The PDK used here is IHP SG13G2 with a modified .lib file: the timing, capacitance and power values were changed, while the .lef, .gds and wire RC files are unchanged. All results below are for the modified .lib, and differ from what the original PDK gives.

<file path="src/rtl/cond_pkg.sv">
// rtl/cond_pkg.sv - ARM condition codes, NZCV bit positions and flag-pending age constants
package cond_pkg;

    localparam logic [3:0] COND_EQ = 4'd0;
    localparam logic [3:0] COND_NE = 4'd1;
    localparam logic [3:0] COND_CS = 4'd2;
    localparam logic [3:0] COND_CC = 4'd3;
    localparam logic [3:0] COND_MI = 4'd4;
    localparam logic [3:0] COND_PL = 4'd5;
    localparam logic [3:0] COND_VS = 4'd6;
    localparam logic [3:0] COND_VC = 4'd7;
    localparam logic [3:0] COND_HI = 4'd8;
    localparam logic [3:0] COND_LS = 4'd9;
    localparam logic [3:0] COND_GE = 4'd10;
    localparam logic [3:0] COND_LT = 4'd11;
    localparam logic [3:0] COND_GT = 4'd12;
    localparam logic [3:0] COND_LE = 4'd13;
    localparam logic [3:0] COND_AL = 4'd14;
    localparam logic [3:0] COND_NV = 4'd15;

    localparam int FLAG_N = 3;
    localparam int FLAG_Z = 2;
    localparam int FLAG_C = 1;
    localparam int FLAG_V = 0;

    typedef logic [1:0] age_t;

    // Cycles a flag write stays invisible on cpsr_flags: write-enable edge plus CPSR output register.
    localparam age_t AGE_RELOAD = 2'd2;

endpackage

</file>
<file path="src/rtl/cond_eval.sv">
// rtl/cond_eval.sv - combinational ARM condition-code evaluator, shared with the branch unit
module cond_eval
    import cond_pkg::*;
(
    input  logic [3:0] cond,
    input  logic [3:0] nzcv,
    output logic       pass
);

    logic n;
    logic z;
    logic c;
    logic v;

    assign n = nzcv[FLAG_N];
    assign z = nzcv[FLAG_Z];
    assign c = nzcv[FLAG_C];
    assign v = nzcv[FLAG_V];

    always_comb begin
        pass = 1'b0;
        case (cond)
            COND_EQ: pass = z;
            COND_NE: pass = !z;
            COND_CS: pass = c;
            COND_CC: pass = !c;
            COND_MI: pass = n;
            COND_PL: pass = !n;
            COND_VS: pass = v;
            COND_VC: pass = !v;
            COND_HI: pass = c && !z;
            COND_LS: pass = !c || z;
            COND_GE: pass = (n == v);
            COND_LT: pass = (n != v);
            COND_GT: pass = !z && (n == v);
            COND_LE: pass = z || (n != v);
            COND_AL: pass = 1'b1;
            COND_NV: pass = 1'b0;
            default: pass = 1'b0;
        endcase
    end

endmodule

</file>
<file path="src/rtl/cond_flag_stage.sv">
// rtl/cond_flag_stage.sv - condition check, NZCV generation and CPSR write with pending-flag tracking
// FLAG_FWD_EN: forward pending flags from the shadow copy instead of interlocking for two cycles.
module cond_flag_stage
    import cond_pkg::*;
#(
    parameter int DATA_WIDTH = 32
) (
    input  logic                  clk,
    input  logic                  rst_n,
    input  logic                  in_valid,
    output logic                  in_ready,
    input  logic [3:0]            in_cond,
    input  logic                  in_set_flags,
    input  logic                  in_logical,
    input  logic [DATA_WIDTH-1:0] in_result,
    input  logic                  in_carry,
    input  logic                  in_overflow,
    input  logic                  flush,
    input  logic [3:0]            cpsr_flags,
    output logic                  out_valid,
    input  logic                  out_ready,
    output logic                  out_exec,
    output logic [DATA_WIDTH-1:0] out_result,
    output logic                  cpsr_we,
    output logic [3:0]            cpsr_flagsin,
    output logic [3:0]            eff_flags
);

    logic [3:0] shadow;
    age_t       age;
    logic       pass;
    logic [3:0] new_flags;
    logic       accept;
    logic       flag_write;
    logic       slot_free;

    assign slot_free = !out_valid || out_ready;

`ifdef FLAG_FWD_EN
    assign in_ready = slot_free;
`else
    // Without forwarding, hold off until the CPSR output itself carries the last write.
    assign in_ready = slot_free && (age == '0);
`endif

    assign eff_flags = (age != '0) ? shadow : cpsr_flags;

    cond_eval u_cond_eval (
        .cond (in_cond),
        .nzcv (eff_flags),
        .pass (pass)
    );

    always_comb begin
        new_flags         = 4'b0000;
        new_flags[FLAG_N] = in_result[DATA_WIDTH-1];
        new_flags[FLAG_Z] = (in_result == '0);
        new_flags[FLAG_C] = in_carry;
        new_flags[FLAG_V] = in_logical ? eff_flags[FLAG_V] : in_overflow;
    end

    assign accept     = in_valid && in_ready && !flush;
    assign flag_write = accept && pass && in_set_flags;

    always_ff @(posedge clk or negedge rst_n) begin
        if (!rst_n) begin
            out_valid    <= 1'b0;
            out_exec     <= 1'b0;
            out_result   <= '0;
            cpsr_we      <= 1'b0;
            cpsr_flagsin <= 4'b0000;
            shadow       <= 4'b0000;
            age          <= '0;
        end else begin
            if (flush) begin
                out_valid <= 1'b0;
            end else if (accept) begin
                out_valid  <= 1'b1;
                out_exec   <= pass;
                out_result <= in_result;
            end else if (out_ready) begin
                out_valid <= 1'b0;
            end

            cpsr_we <= flag_write;
            if (flag_write) begin
                cpsr_flagsin <= new_flags;
                shadow       <= new_flags;
                age          <= AGE_RELOAD;
            end else if (age != '0) begin
                age <= age - age_t'(1);
            end
        end
    end

endmodule

</file>
<file path="config.mk">
export PLATFORM = ihp-sg13g2
export DESIGN_NAME = cond_flag_stage
export DESIGN_NICKNAME = d
export VERILOG_FILES = /design/src/rtl/cond_pkg.sv /design/src/rtl/cond_eval.sv /design/src/rtl/cond_flag_stage.sv
export SDC_FILE = /design/constraint.sdc
export NUM_CORES = 1
export LEC_CHECK = 0
export BUFFER_PORTS_ARGS = -buffer_cell sg13g2_buf_2
export CAP_MARGIN = 30
export CELL_PAD_IN_SITES_DETAIL_PLACEMENT = 1
export CELL_PAD_IN_SITES_GLOBAL_PLACEMENT = 1
export CORE_MARGIN = 20
export CORE_UTILIZATION = 39
export DETAILED_ROUTE_END_ITERATION = 12
export GPL_ROUTABILITY_DRIVEN = 1
export HOLD_SLACK_MARGIN = 0.05
export LIB_FILES = /design/modified/sg13g2_stdcell_typ_1p20V_25C.lib
export PLACE_DENSITY_LB_ADDON = 0.1
export SYNTH_ARGS = -nofsm -noshare
export SYNTH_HDL_FRONTEND = slang
export SYNTH_SLANG_ARGS = --single-unit
</file>
<file path="constraint.sdc">
create_clock -name clk -period 2.17 [get_ports clk]
set_clock_uncertainty 0.05 [all_clocks]
set_input_delay 0.217 -clock clk [delete_from_list [all_inputs] [get_ports clk]]
set_output_delay 0.217 -clock clk [all_outputs]
set_load 0.02 [all_outputs]
</file>
<file path="ihp-sg13g2_excerpts/config.mk">
# Some lines of ihp-sg13g2/config.mk
# The design's config.mk overrides what is set with ?=.
export DONT_USE_CELLS += \
sg13g2_lgcp_1 \
sg13g2_sighold \
sg13g2_slgcp_1 \
sg13g2_dfrbp_2
export CORE_MARGIN ?= 17.5
export PLACE_DENSITY ?= 0.65
export MIN_ROUTING_LAYER    ?= Metal2
export MAX_ROUTING_LAYER    ?= Metal5
</file>
<file path="ihp-sg13g2_excerpts/tech.lef">
# Some lines of ihp-sg13g2/lef/sg13g2_tech.lef
LAYER Metal2
  TYPE ROUTING ;
  DIRECTION VERTICAL ;
  PITCH 0.48 ;
  WIDTH 0.20 ;
END Metal2
LAYER Metal3
  TYPE ROUTING ;
  DIRECTION HORIZONTAL ;
  PITCH 0.42 ;
  WIDTH 0.20 ;
END Metal3
LAYER Metal4
  TYPE ROUTING ;
  DIRECTION VERTICAL ;
  PITCH 0.48 ;
  WIDTH 0.20 ;
END Metal4
LAYER Metal5
  TYPE ROUTING ;
  DIRECTION HORIZONTAL ;
  PITCH 0.42 ;
  WIDTH 0.20 ;
END Metal5
# Some lines of ihp-sg13g2/lef/sg13g2_stdcell.lef
SITE CoreSite
  CLASS CORE ;
  SIZE 0.48 BY 3.78 ;
END CoreSite
</file>
<file path="ihp-sg13g2_excerpts/setRC.tcl">
# Some lines of ihp-sg13g2/setRC.tcl
# Resistance in kohm and capacitance in pF, per um of wire. Final timing uses extracted values instead.
set_layer_rc -layer Metal2 -resistance 2.53519E-03 -capacitance 1.69121E-04
set_layer_rc -layer Metal3 -resistance 1.54329E-03 -capacitance 1.82832E-04
set_layer_rc -layer Metal4 -resistance 6.31424E-04 -capacitance 1.66454E-04
set_layer_rc -layer Metal5 -resistance 6.84051E-04 -capacitance 8.57431E-05
set_wire_rc -signal -resistance 2.07259E-03 -capacitance 1.73072E-04
set_wire_rc -clock -resistance 2.48603E-03 -capacitance 1.44812E-04
</file>
<file path="ihp-sg13g2_excerpts/modified/cells.lib">
/* Modified .lib (not the original IHP SG13G2 values) */
/* Excerpt of the modified library that the flow read. It holds, for a selection of cell families,
   the type with the most total area after synthesis (run 1). It also covers part of the worst setup
   path after synthesis (run 1). Delay tables are given for some arcs of that path, cut to the rows
   and columns near its slews and loads. Of an arc's conditions, only those that set its delay on
   the path are kept. The other tables are samples, cut to their first index points. Everything else
   is left out. */
/* /design/modified/sg13g2_stdcell_typ_1p20V_25C.lib (modified) */
library (sg13g2_stdcell_typ_1p20V_25C) {
  delay_model : table_lookup;
  capacitive_load_unit (1,pf);
  leakage_power_unit : "1pW";
  time_unit : "1ns";
  voltage_unit : "1V";
  nom_voltage : 1.2;
  power_lut_template (POWER_7x7ds1) {
    variable_1 : input_transition_time;
    variable_2 : total_output_net_capacitance;
  }
  lu_table_template (TIMING_DELAY_7x7ds1) {
    variable_1 : input_net_transition;
    variable_2 : total_output_net_capacitance;
  }
  power_lut_template (passive_POWER_7x1ds1) {
    variable_1 : input_transition_time;
  }
  cell (sg13g2_a22oi_1) {
    area : 10.8486;
    cell_leakage_power : 56.9346;
    pin (Y) {
      direction : "output";
      function : "!((A1*A2)+(B1*B2))";
      timing () {
        related_pin : "A1";
        timing_sense : negative_unate;
        timing_type : combinational;
        cell_rise (TIMING_DELAY_7x7ds1) {
          index_1 ("0.0186, 0.0966");
          index_2 ("0.001, 0.0234, 0.039");
          values ( \
            "0.0665126, 0.228226, 0.339161", \
            "0.100894, 0.269193, 0.380587" \
          );
        }
      }
    }
    pin (A1) {
      direction : "input";
      capacitance : 0.00235874;
      rise_capacitance : 0.00234123;
      fall_capacitance : 0.00237625;
    }
    pin (A2) {
      direction : "input";
      capacitance : 0.00235272;
      rise_capacitance : 0.00239177;
      fall_capacitance : 0.00231369;
    }
    pin (B1) {
      direction : "input";
      capacitance : 0.00230878;
      rise_capacitance : 0.00241304;
      fall_capacitance : 0.00220453;
    }
    pin (B2) {
      direction : "input";
      capacitance : 0.0022917;
      rise_capacitance : 0.00233988;
      fall_capacitance : 0.00224352;
    }
  }
  cell (sg13g2_and2_1) {
    area : 9.072;
    cell_leakage_power : 66.0528;
    pin (X) {
      direction : "output";
      function : "(A*B)";
    }
    pin (A) {
      direction : "input";
      capacitance : 0.00223745;
      rise_capacitance : 0.00223905;
      fall_capacitance : 0.00223585;
    }
    pin (B) {
      direction : "input";
      capacitance : 0.00223179;
      rise_capacitance : 0.00227876;
      fall_capacitance : 0.00218481;
    }
  }
  cell (sg13g2_and3_1) {
    area : 12.7008;
    pin (X) {
      direction : "output";
      function : "(A*B*C)";
      timing () {
        related_pin : "B";
        timing_sense : positive_unate;
        timing_type : combinational;
        cell_rise (TIMING_DELAY_7x7ds1) {
          index_1 ("0.0186, 0.0966");
          index_2 ("0.001, 0.0234");
          values ( \
            "0.112979, 0.199012", \
            "0.14795, 0.234805" \
          );
        }
      }
    }
    pin (A) {
      direction : "input";
      capacitance : 0.00223143;
      rise_capacitance : 0.00222517;
      fall_capacitance : 0.00223769;
    }
    pin (B) {
      direction : "input";
      capacitance : 0.00221268;
      rise_capacitance : 0.00224975;
      fall_capacitance : 0.00217562;
    }
    pin (C) {
      direction : "input";
      capacitance : 0.00221978;
      rise_capacitance : 0.00226742;
      fall_capacitance : 0.00217215;
    }
  }
  cell (sg13g2_buf_1) {
    area : 7.2576;
    cell_leakage_power : 58.468;
    pin (X) {
      direction : "output";
      function : "A";
    }
    pin (A) {
      direction : "input";
      capacitance : 0.00224076;
      rise_capacitance : 0.0022698;
      fall_capacitance : 0.00221171;
    }
  }
  cell (sg13g2_buf_4) {
    area : 14.5152;
    pin (X) {
      direction : "output";
      function : "A";
      timing () {
        related_pin : "A";
        timing_sense : positive_unate;
        timing_type : combinational;
        cell_rise (TIMING_DELAY_7x7ds1) {
          index_1 ("0.0186, 0.0966");
          index_2 ("0.001, 0.0936, 0.156");
          values ( \
            "0.0623592, 0.128895, 0.167635", \
            "0.0990546, 0.166632, 0.205169" \
          );
        }
      }
    }
    pin (A) {
      direction : "input";
      capacitance : 0.00366513;
      rise_capacitance : 0.00382061;
      fall_capacitance : 0.00350966;
    }
  }
  cell (sg13g2_dfrbpq_1) {
    area : 48.9888;
    cell_leakage_power : 224.627;
    pin (Q) {
      direction : "output";
      function : "IQ";
      timing () {
        related_pin : "CLK";
        timing_sense : non_unate;
        timing_type : rising_edge;
        cell_fall (TIMING_DELAY_7x7ds1) {
          index_1 ("0.0186, 0.0966, 0.174");
          index_2 ("0.001, 0.0234");
          values ( \
            "0.209828, 0.2844", \
            "0.260976, 0.33572", \
            "0.295361, 0.370066" \
          );
        }
      }
    }
    pin (CLK) {
      direction : "input";
      capacitance : 0.00282507;
      rise_capacitance : 0.00302874;
      fall_capacitance : 0.00258746;
      internal_power () {
        rise_power (passive_POWER_7x1ds1) {
          index_1 ("0.0186, 0.0966, 0.174");
          values ( \
            "0.00740136, 0.00714254, 0.00716022" \
          );
        }
      }
    }
    pin (D) {
      direction : "input";
      capacitance : 0.00144801;
      rise_capacitance : 0.00143772;
      fall_capacitance : 0.00145831;
    }
    pin (RESET_B) {
      direction : "input";
      capacitance : 0.00518839;
      rise_capacitance : 0.00519852;
      fall_capacitance : 0.00517995;
    }
    ff (IQ,IQN) {
      clear : "RESET_B'";
      clocked_on : "CLK";
      next_state : "D";
    }
  }
  cell (sg13g2_inv_1) {
    area : 5.4432;
    cell_leakage_power : 32.1316;
    pin (Y) {
      direction : "output";
      function : "!(A)";
      timing () {
        related_pin : "A";
        timing_sense : negative_unate;
        timing_type : combinational;
        cell_rise (TIMING_DELAY_7x7ds1) {
          index_1 ("0.0186, 0.0966");
          index_2 ("0.001, 0.0234, 0.039");
          values ( \
            "0.0292019, 0.120554, 0.181955", \
            "0.0565634, 0.180878, 0.244726" \
          );
        }
      }
    }
    pin (A) {
      direction : "input";
      capacitance : 0.0028101;
      rise_capacitance : 0.00286082;
      fall_capacitance : 0.0027594;
    }
  }
  cell (sg13g2_mux2_1) {
    area : 18.144;
    cell_leakage_power : 177.364;
    pin (X) {
      direction : "output";
      function : "(!S*A0)+(S*A1)";
      timing () {
        related_pin : "S";
        timing_sense : negative_unate;
        timing_type : combinational;
        when : "(A0 * !A1)";
        cell_fall (TIMING_DELAY_7x7ds1) {
          index_1 ("0.0186, 0.0966, 0.174");
          index_2 ("0.001, 0.0234, 0.039");
          values ( \
            "0.121974, 0.180122, 0.211914", \
            "0.151353, 0.209437, 0.241336", \
            "0.170074, 0.228055, 0.260085" \
          );
        }
      }
      internal_power () {
        related_pin : "S";
        rise_power (POWER_7x7ds1) {
          index_1 ("0.0186, 0.0966");
          index_2 ("0.001, 0.0234, 0.039");
          values ( \
            "0.00753372, 0.00784962, 0.00787244", \
            "0.00745791, 0.00775779, 0.00780626" \
          );
        }
      }
    }
    pin (A0) {
      direction : "input";
      capacitance : 0.00208541;
      rise_capacitance : 0.00211726;
      fall_capacitance : 0.00205356;
    }
    pin (A1) {
      direction : "input";
      capacitance : 0.00216346;
      rise_capacitance : 0.00219518;
      fall_capacitance : 0.00213174;
    }
    pin (S) {
      direction : "input";
      capacitance : 0.00378773;
      rise_capacitance : 0.00382244;
      fall_capacitance : 0.00375302;
    }
  }
  cell (sg13g2_nand4_1) {
    area : 10.8864;
    cell_leakage_power : 72.3417;
    pin (Y) {
      direction : "output";
      function : "!(A*B*C*D)";
      timing () {
        related_pin : "A";
        timing_sense : negative_unate;
        timing_type : combinational;
        cell_rise (TIMING_DELAY_7x7ds1) {
          index_1 ("0.0186, 0.0966");
          index_2 ("0.001, 0.0234");
          values ( \
            "0.0286171, 0.09529", \
            "0.0551516, 0.140698" \
          );
        }
      }
    }
    pin (A) {
      direction : "input";
      capacitance : 0.00258393;
      rise_capacitance : 0.00261222;
      fall_capacitance : 0.00255562;
    }
    pin (B) {
      direction : "input";
      capacitance : 0.00270931;
      rise_capacitance : 0.00279628;
      fall_capacitance : 0.00262232;
    }
    pin (C) {
      direction : "input";
      capacitance : 0.00272616;
      rise_capacitance : 0.00282458;
      fall_capacitance : 0.00262775;
    }
    pin (D) {
      direction : "input";
      capacitance : 0.00269941;
      rise_capacitance : 0.00280914;
      fall_capacitance : 0.00258968;
    }
  }
  cell (sg13g2_nor2_2) {
    area : 10.8864;
    pin (Y) {
      direction : "output";
      function : "!(A+B)";
      timing () {
        related_pin : "A";
        timing_sense : negative_unate;
        timing_type : combinational;
        cell_rise (TIMING_DELAY_7x7ds1) {
          index_1 ("0.0186, 0.0966");
          index_2 ("0.001, 0.0234, 0.039, 0.0648");
          values ( \
            "0.0535767, 0.144436, 0.206122, 0.307688", \
            "0.0853102, 0.186181, 0.248949, 0.351091" \
          );
        }
      }
    }
    pin (A) {
      direction : "input";
      capacitance : 0.00458462;
      rise_capacitance : 0.0045485;
      fall_capacitance : 0.00462074;
    }
    pin (B) {
      direction : "input";
      capacitance : 0.00442741;
      rise_capacitance : 0.00454338;
      fall_capacitance : 0.00431143;
    }
  }
  cell (sg13g2_nor4_1) {
    area : 10.8864;
    cell_leakage_power : 77.8142;
    pin (Y) {
      direction : "output";
      function : "!(A+B+C+D)";
      internal_power () {
        related_pin : "D";
        rise_power (POWER_7x7ds1) {
          index_1 ("0.0186, 0.0966");
          index_2 ("0.001, 0.0234");
          values ( \
            "0.00298087, 0.00323472", \
            "0.00284108, 0.00304345" \
          );
        }
      }
    }
    pin (A) {
      direction : "input";
      capacitance : 0.00235953;
      rise_capacitance : 0.0023324;
      fall_capacitance : 0.00238666;
    }
    pin (B) {
      direction : "input";
      capacitance : 0.00237237;
      rise_capacitance : 0.00236516;
      fall_capacitance : 0.00237957;
    }
    pin (C) {
      direction : "input";
      capacitance : 0.00234814;
      rise_capacitance : 0.00235907;
      fall_capacitance : 0.0023372;
    }
    pin (D) {
      direction : "input";
      capacitance : 0.00223775;
      rise_capacitance : 0.00231032;
      fall_capacitance : 0.00216518;
    }
  }
  cell (sg13g2_o21ai_1) {
    area : 9.072;
    cell_leakage_power : 101.312;
    pin (Y) {
      direction : "output";
      function : "!((A1+A2)*B1)";
      timing () {
        related_pin : "A1";
        timing_sense : negative_unate;
        timing_type : combinational;
        cell_rise (TIMING_DELAY_7x7ds1) {
          index_1 ("0.0186, 0.0966, 0.174");
          index_2 ("0.001, 0.0234, 0.039");
          values ( \
            "0.0715204, 0.239281, 0.354153", \
            "0.102023, 0.273954, 0.389129", \
            "0.121856, 0.303629, 0.419225" \
          );
        }
      }
    }
    pin (A1) {
      direction : "input";
      capacitance : 0.00330412;
      rise_capacitance : 0.0033949;
      fall_capacitance : 0.00321334;
    }
    pin (A2) {
      direction : "input";
      capacitance : 0.00327379;
      rise_capacitance : 0.00345699;
      fall_capacitance : 0.00309059;
    }
    pin (B1) {
      direction : "input";
      capacitance : 0.00314544;
      rise_capacitance : 0.00323363;
      fall_capacitance : 0.00305725;
    }
  }
  cell (sg13g2_or2_1) {
    area : 9.072;
    cell_leakage_power : 59.7454;
    pin (X) {
      direction : "output";
      function : "(A+B)";
      timing () {
        related_pin : "A";
        timing_sense : positive_unate;
        timing_type : combinational;
        cell_rise (TIMING_DELAY_7x7ds1) {
          index_1 ("0.0186, 0.0966, 0.174");
          index_2 ("0.001, 0.0234");
          values ( \
            "0.059185, 0.128458", \
            "0.0982069, 0.168029", \
            "0.123372, 0.194107" \
          );
        }
      }
    }
    pin (A) {
      direction : "input";
      capacitance : 0.00212313;
      rise_capacitance : 0.002115;
      fall_capacitance : 0.00213124;
    }
    pin (B) {
      direction : "input";
      capacitance : 0.00197552;
      rise_capacitance : 0.00202011;
      fall_capacitance : 0.00193093;
    }
  }
  cell (sg13g2_xnor2_1) {
    area : 14.5152;
    cell_leakage_power : 148.023;
    pin (Y) {
      direction : "output";
      function : "!(A^B)";
      timing () {
        related_pin : "A";
        timing_sense : non_unate;
        timing_type : combinational;
        cell_rise (TIMING_DELAY_7x7ds1) {
          index_1 ("0.0186, 0.0966, 0.174");
          index_2 ("0.001, 0.0234, 0.039");
          values ( \
            "0.0810502, 0.277758, 0.411757", \
            "0.122087, 0.325689, 0.46023", \
            "0.14758, 0.367087, 0.50279" \
          );
        }
      }
    }
    pin (A) {
      direction : "input";
      capacitance : 0.004385;
      rise_capacitance : 0.00441088;
      fall_capacitance : 0.00435911;
    }
    pin (B) {
      direction : "input";
      capacitance : 0.00396888;
      rise_capacitance : 0.0039855;
      fall_capacitance : 0.00395227;
    }
  }
}
</file>
# results with the modified .lib
* Cells and area after synthesis (run 1), for the excerpt's cell types
** Instances and area
- dfrbpq_1 :: number 41, total area 2008.5 µm²
- mux2_1 :: number 39, total area 707.6 µm²
- nor4_1 :: number 9, total area 98.0 µm²
- xnor2_1 :: number 4, total area 58.1 µm²
- nand4_1 :: number 3, total area 32.7 µm²
- and2_1 :: number 3, total area 27.2 µm²
- inv_1 :: number 5, total area 27.2 µm²
- buf_1 :: number 3, total area 21.8 µm²
- a22oi_1 :: number 2, total area 21.7 µm²
- buf_4 :: number 1, total area 14.5 µm²
- and3_1 :: number 1, total area 12.7 µm²
- nor2_2 :: number 1, total area 10.9 µm²
- o21ai_1 :: number 1, total area 9.1 µm²
- or2_1 :: number 1, total area 9.1 µm²
- other types (13) :: number 25, total area 390.1 µm²
- all cells :: number 139, total area 3449.1 µm²

* Cell delays on the worst setup path before layout (run 1)
OpenSTA, ideal clock, no wires.
** Start of the path
- Kind :: reg-to-reg
- Launch clock arrival :: 0.0000 ns
** Arcs
- dfrbpq_1 :: timing arc CLK -> Q, transitions rise -> fall, slew at the input 0.0000 ns, load 0.0089 pF, arc delay 0.2241 ns, output arrival 0.2241 ns
- nor2_2 :: timing arc A -> Y, transitions fall -> rise, slew at the input 0.0507 ns, load 0.0327 pF, arc delay 0.1988 ns, output arrival 0.4229 ns
- mux2_2 :: timing arc S -> X, transitions rise -> fall, slew at the input 0.2073 ns, load 0.0266 pF, arc delay 0.2334 ns, output arrival 0.6562 ns
- nor4_1 :: timing arc C -> Y, transitions fall -> rise, slew at the input 0.0643 ns, load 0.0045 pF, arc delay 0.2091 ns, output arrival 0.8654 ns
- nor4_2 :: timing arc D -> Y, transitions rise -> fall, slew at the input 0.1929 ns, load 0.0026 pF, arc delay 0.0883 ns, output arrival 0.9536 ns
- nand4_1 :: timing arc A -> Y, transitions fall -> rise, slew at the input 0.0612 ns, load 0.0044 pF, arc delay 0.0550 ns, output arrival 1.0086 ns
- and3_1 :: timing arc B -> X, transitions rise -> rise, slew at the input 0.0536 ns, load 0.0038 pF, arc delay 0.1395 ns, output arrival 1.1482 ns
- buf_4 :: timing arc A -> X, transitions rise -> rise, slew at the input 0.0407 ns, load 0.0188 pF, arc delay 0.0856 ns, output arrival 1.2337 ns
- mux2_1 :: timing arc S -> X, transitions rise -> fall, slew at the input 0.0324 ns, load 0.0015 pF, arc delay 0.1284 ns, output arrival 1.3621 ns
** End of the path
- Arrival time :: 1.3621 ns
- Data required time :: 1.9549 ns
- Path slack :: 0.5928 ns

# results with the modified .lib
==> results_dict.tcl, run 1 <==
set metrics [dict create \
    muxShareOfSynthArea 0.261 \
    synthXorXnorAreaFrac 0.0168 \
    p_leak_uw 0.116 \
    ant_nets 0 \
    ys.flop_type "dfrbpq_1" \
    rsz0062_at_grt "no" \
    start_kind "register" \
    period_share 0.826 \
    routed_wl_mm 8.55 \
    min_from "flush" \
    track_usage 0.0665 \
    ir_drop_mv 2.72 \
    synth_cells 139 \
    crit_type "register to register" \
    die_w_um 134 \
    vias 1464 \
    crit_fanout 7 \
    worstPathArrival_ns 1.78 \
    p_per_area_nw_per_um2 355 \
    fin_tns_setup_ns 0 \
    synthSimpleGateAreaFrac 0.102 \
    maxCapViolations 0 \
    drv_fanout 0 \
    post-synth-top-count-cell "dfrbpq_1" \
    reg2reg_depth 8 \
    crit_path_start "age[0]" \
    r2r_end "age[1]" \
    min_to "out_valid" \
    cts_hold_buffers 0 \
    cts_tree "built" \
    cts_setup_buffers 0 \
    dieArea_um2 18000 \
    tightest_slew_ns 0.367 \
    setup_viol_count_final 0 \
    synth_compound_area_frac 0.0126 \
    synth_comb_area_leader "multiplexers" \
    hold_path_class "input port to register" \
    drv_slew 0 \
    routabilityCongestion 0.571 \
    critical_path.max_stage_delay_ns 0.26 \
    ys_seq_area_frac 0.582 \
    drtIter0Drc 60 \
    first_pass_iters 4 \
    max_slew_margin 0.853 \
    synth_top_cell_area_share 0.582 \
    antenna_found_initial 0 \
    insertion_delay_ns 0.19 \
    h-tree-depth 3 \
    diodes 0 \
    fillers 554 \
    finalHoldViolations 0 \
    synth_warnings 1 \
    min_path_cells 2 \
    syn_area_um2 3450 \
    grt_start_max_net_pins 9 \
    wl_per_cell_um 33.7 \
    area_growth_pct 30.3 \
    r2r_setup_slack_ns 0.38 \
    synth_top_area_cell "dfrbpq_1" \
    numCtsBuffers 9 \
    io_pins 93 \
    first_global_vias 1699 \
    total_power_uw 1600 \
    die_height_um 134 \
    synth_cell_types 27 \
    placed_area_um2 4330 \
    r2r-start "age[0]" \
    rows 24 \
    dp_hpwl_mm 7.36 \
    status "complete, no violations" \
    layout-drive-gt1-share 0.433 \
    clockBufferDepth 2 \
    start_util 0.406 \
    cts.reportedPaths.clkPinSlew_ns 0.04 \
    yosys-top-cells-count "41 x dfrbpq_1, 39 x mux2_1, 9 x nor4_1" \
    cts_root_buf "buf_4" \
    nWellTaps 0 \
    grt_pass1_wl_mm 12.6 \
    drc 0 \
    synth_seq_cells 41 \
    crit_required_ns 2.16 \
    finalCriticalPeriod_ns 1.79 \
    stdcell_area_um2 4490 \
    fin_nets 298 \
    overflow 0 \
    synth_nets 188 \
    endpoint_kind "register" \
    cp_cell_sequence "nor2_2 -> buf_1 -> mux2_1 -> xnor2_1 -> a22oi_1 -> nand4_1 -> and3_1 -> a21o_1" \
    hold_ws_ns 0.137 \
    ctsResizeCount 0 \
    coreArea_um2 8490 \
    vias_per_cell 5.76 \
    avgSynthCellArea_um2 24.8 \
    cp_slowest_cell "dfrbpq_1" \
    cts_sinks 41 \
    final_util 0.529 \
    synth_area_leaders "dfrbpq_1 58%, mux2_1 21%, mux4_1 3.3%" \
    port_buffers 92 \
    fmax_mhz 558 \
]
per-stage QoR:
stage | worst slack (ns) | cells
after global placement | 0.525 | 238
after detailed placement | 0.378 | 238
after global routing | 0.224 | 254
after floorplan | 0.593 | 139
final | 0.379 | 254
after CTS | 0.364 | 254
per-layer routing:
layer | vias to the layer above | track usage | wire length, um
Metal1 | 772 | - | -
Metal2 | 686 | 0.182 | 5060
Metal3 | 6 | 0.0953 | 3460
Metal4 | 0 | 0 | 27
Metal5 | - | 0 | 0
cell families after synthesis:
kind of cell | count (synthesis)
AOI/OAI and AO/OA | 4
xor gates and xnor gates | 4
and+or+nand+nor | 32
muxes | 46
DFF | 41
buffers and inverters | 12
final cells by class:
class / instances / area [um2] / share of cell area
clock inverters: 7 / 38.1 / 0.00848
flip-flops and latches: 41 / 2010 / 0.447
clock buffers: 9 / 131 / 0.0291
repair buffers: 104 / 922 / 0.205
inverters: 7 / 41.7 / 0.00929
multi-input cells: 86 / 1350 / 0.301
layout by cell type, fill, tap and decap left out:
master / n
mux2_1: 39
nor3_1: 1
nor2b_1: 1
nor4_2: 2
mux2_2: 4
nor2_2: 1
inv_2: 2
o21ai_1: 1
mux4_1: 3
nand2b_1: 2
nand3b_1: 2
and4_1: 1
buf_2: 92
dfrbpq_1: 41
xnor2_1: 4
a22oi_1: 2
nor4_1: 9
buf_1: 12
nor2_1: 3
nand3_1: 2
and2_1: 3
nand4_1: 3
buf_4: 9
inv_1: 12
and3_1: 1
or2_1: 1
a21o_1: 1
how the worst max path moves through the flow:
stage / end / slack, ns / cells after the start
after global routing: age[1] / 0.22 / 8
after floorplan: shadow[1] / 0.59 / 8
after CTS: age[1] / 0.36 / 8
after detailed placement: age[1] / 0.38 / 8
final: age[1] / 0.38 / 8
after global placement: age[1] / 0.52 / 8
power breakdown:
part	switching, uW	total [uW]	internal, uW
clock	172	303	131
sequential	58.8	877	818
combinational	229	416	187
critical path: cells and delay by family (launching register included):
| kind | cells | cell delay (ns) |
|---|---|---|
| AND/OR/NAND/NOR | 3 | 0.53 |
| AO/OA/AOI/OAI | 2 | 0.29 |
| flip-flops | 1 | 0.26 |
| buffers and inverters | 1 | 0.17 |
| multiplexers | 1 | 0.17 |
| XOR/XNOR | 1 | 0.16 |
registers in the layout, indices dropped and copies added, names as in the netlist:
signal / count
age: 2
cpsr_we: 1
out_exec: 1
out_result: 32
out_valid: 1
shadow: 4
No activity file was read; power rests on OpenSTA's default activity.
==> run 2, diff against run 1 <==
clock period = 1.8 ns   (was 2.17 ns; I/O delays follow)
# results with the modified .lib
==> results_dict.tcl, run 2 (synthesized netlist as in run 1, its figures left out) <==
set metrics [dict create \
    status "complete, no violations" \
    first_global_vias 1710 \
    drtIter0Drc 65 \
    largest_register_ffs 32 \
    numCtsBuffers 9 \
    p_leak_uw 0.116 \
    routabilityCongestion 0.573 \
    p_per_area_nw_per_um2 429 \
    crit_type "register to register" \
    dp_hpwl_mm 7.35 \
    clockBufferDepth 2 \
    period_share 0.936 \
    ir_drop_mv 3.63 \
    cts_root_buf "buf_4" \
    crit_fanout 6 \
    max_slew_margin 0.881 \
    ant_nets 0 \
    first_pass_iters 4 \
    port_buffers 92 \
    setup_viol_count_final 0 \
    nWellTaps 0 \
    coreArea_um2 8490 \
    wl_per_cell_um 33.9 \
    vias 1453 \
    start_util 0.406 \
    drv_fanout 0 \
    start_kind "register" \
    fillers 548 \
    min_to "out_valid" \
    layout-drive-gt1-share 0.434 \
    final_cells 256 \
    regArea_um2 2010 \
    cts_sinks 41 \
    h-tree-depth 3 \
    endpoint_kind "register" \
    min_from "flush" \
    grt_start_max_net_pins 9 \
    regMostFlops "out_result" \
    grt_pass1_wl_mm 12.6 \
    total_power_uw 1930 \
    drv_slew 0 \
    track_usage 0.0667 \
    mostFrequentLayoutCells "93 x buf_2, 41 x dfrbpq_1, 39 x mux2_1, 13 x buf_1, 12 x inv_1" \
    insertion_delay_ns 0.19 \
    cts_hold_buffers 0 \
    cts_tree "built" \
    die_w_um 134 \
    worstPathArrival_ns 1.67 \
    fin_nets 300 \
    drc 0 \
    rsz0062_at_grt "no" \
    dieArea_um2 18000 \
    crit_required_ns 1.79 \
    area_growth_pct 30.8 \
    rows 24 \
    final_common_cell "buf_2" \
    dp.cells 238 \
    diodes 0 \
    maxCapViolations 0 \
    overflow 0 \
    reg2reg_depth 7 \
    vias_per_cell 5.68 \
    fmax_mhz 594 \
    tightest_slew_ns 0.298 \
    cts.reportedPaths.clkPinSlew_ns 0.04 \
    finalCriticalPeriod_ns 1.68 \
    antenna_found_initial 0 \
    die_height_um 134 \
    io_pins 93 \
    min_path_cells 2 \
    reg_top3 "out_result x32, shadow x4, age x2" \
    finalHoldViolations 0 \
    crit_path_start "age[1]" \
    r2r_end "age[1]" \
    hold_path_class "input port to register" \
    multiInputGateArea_um2 1350 \
    r2r-start "age[1]" \
    routed_wl_mm 8.69 \
    r2r_setup_slack_ns 0.12 \
]
run 2: power by group:
part / internal [uW] / switching (uW) / total (uW)
registers: 986 / 71.6 / 1060
clock network: 158 / 214 / 372
logic: 227 / 278 / 506
run 2: worst max-delay path by stage:
stage,endpoint,slack (ns),cells past startpoint
after CTS,age[1],0.10,7
after detailed placement,age[1],-0.006,7
after floorplan,shadow[1],0.22,8
after global placement,age[1],0.08,7
after global routing,out_result[25],0.004,9
final,age[1],0.12,7
run 2: area by class of cell:
class                   instances  share of cell area
clock buffers                   9              0.0290
clock inverters                 7             0.00845
inverters                       7             0.00925
multi-input cells              86               0.300
flip-flops and latches         41               0.445
repair buffers                106               0.208
run 2: timing repair:
action                                  in CTS  in global routing
endpoints found under the setup margin       1                  0
setup buffers                                2                  0
resized for setup                            0                  0
run 2: worst max-delay path: stages, from the launching register on:
cell and delay, ns:
dfrbpq_1 0.26, nor2_2 0.15, mux2_2 0.20, and2_1 0.09, nor4_2 0.21, nand4_1 0.19, and3_1 0.22, a21o_1 0.16
run 2: layer usage:
layer | wire length, um | global-route usage | vias up
Metal3 | 3560 | 0.0975 | 9
Metal5 | 0 | 0 | -
Metal1 | - | - | 778
Metal2 | 5080 | 0.180 | 666
Metal4 | 44 | 0 | 0
run 2: stage by stage:
| stage | util | setup TNS (ns) | instance area, um2 | hold WS, ns | worst slack, ns |
|---|---|---|---|---|---|
| global placement | 0.509 | 0 | 4330 | 0.294 | 0.0777 |
| CTS | 0.531 | 0 | 4510 | 0.0863 | 0.104 |
| detailed placement | 0.509 | -0.00644 | 4330 | 0.299 | -0.00644 |
| floorplan | - | 0 | 3450 | 0.229 | 0.223 |
| global route | 0.531 | 0 | 4510 | 0.0988 | 0.00410 |
| finish | 0.531 | 0 | 4510 | 0.0970 | 0.116 |
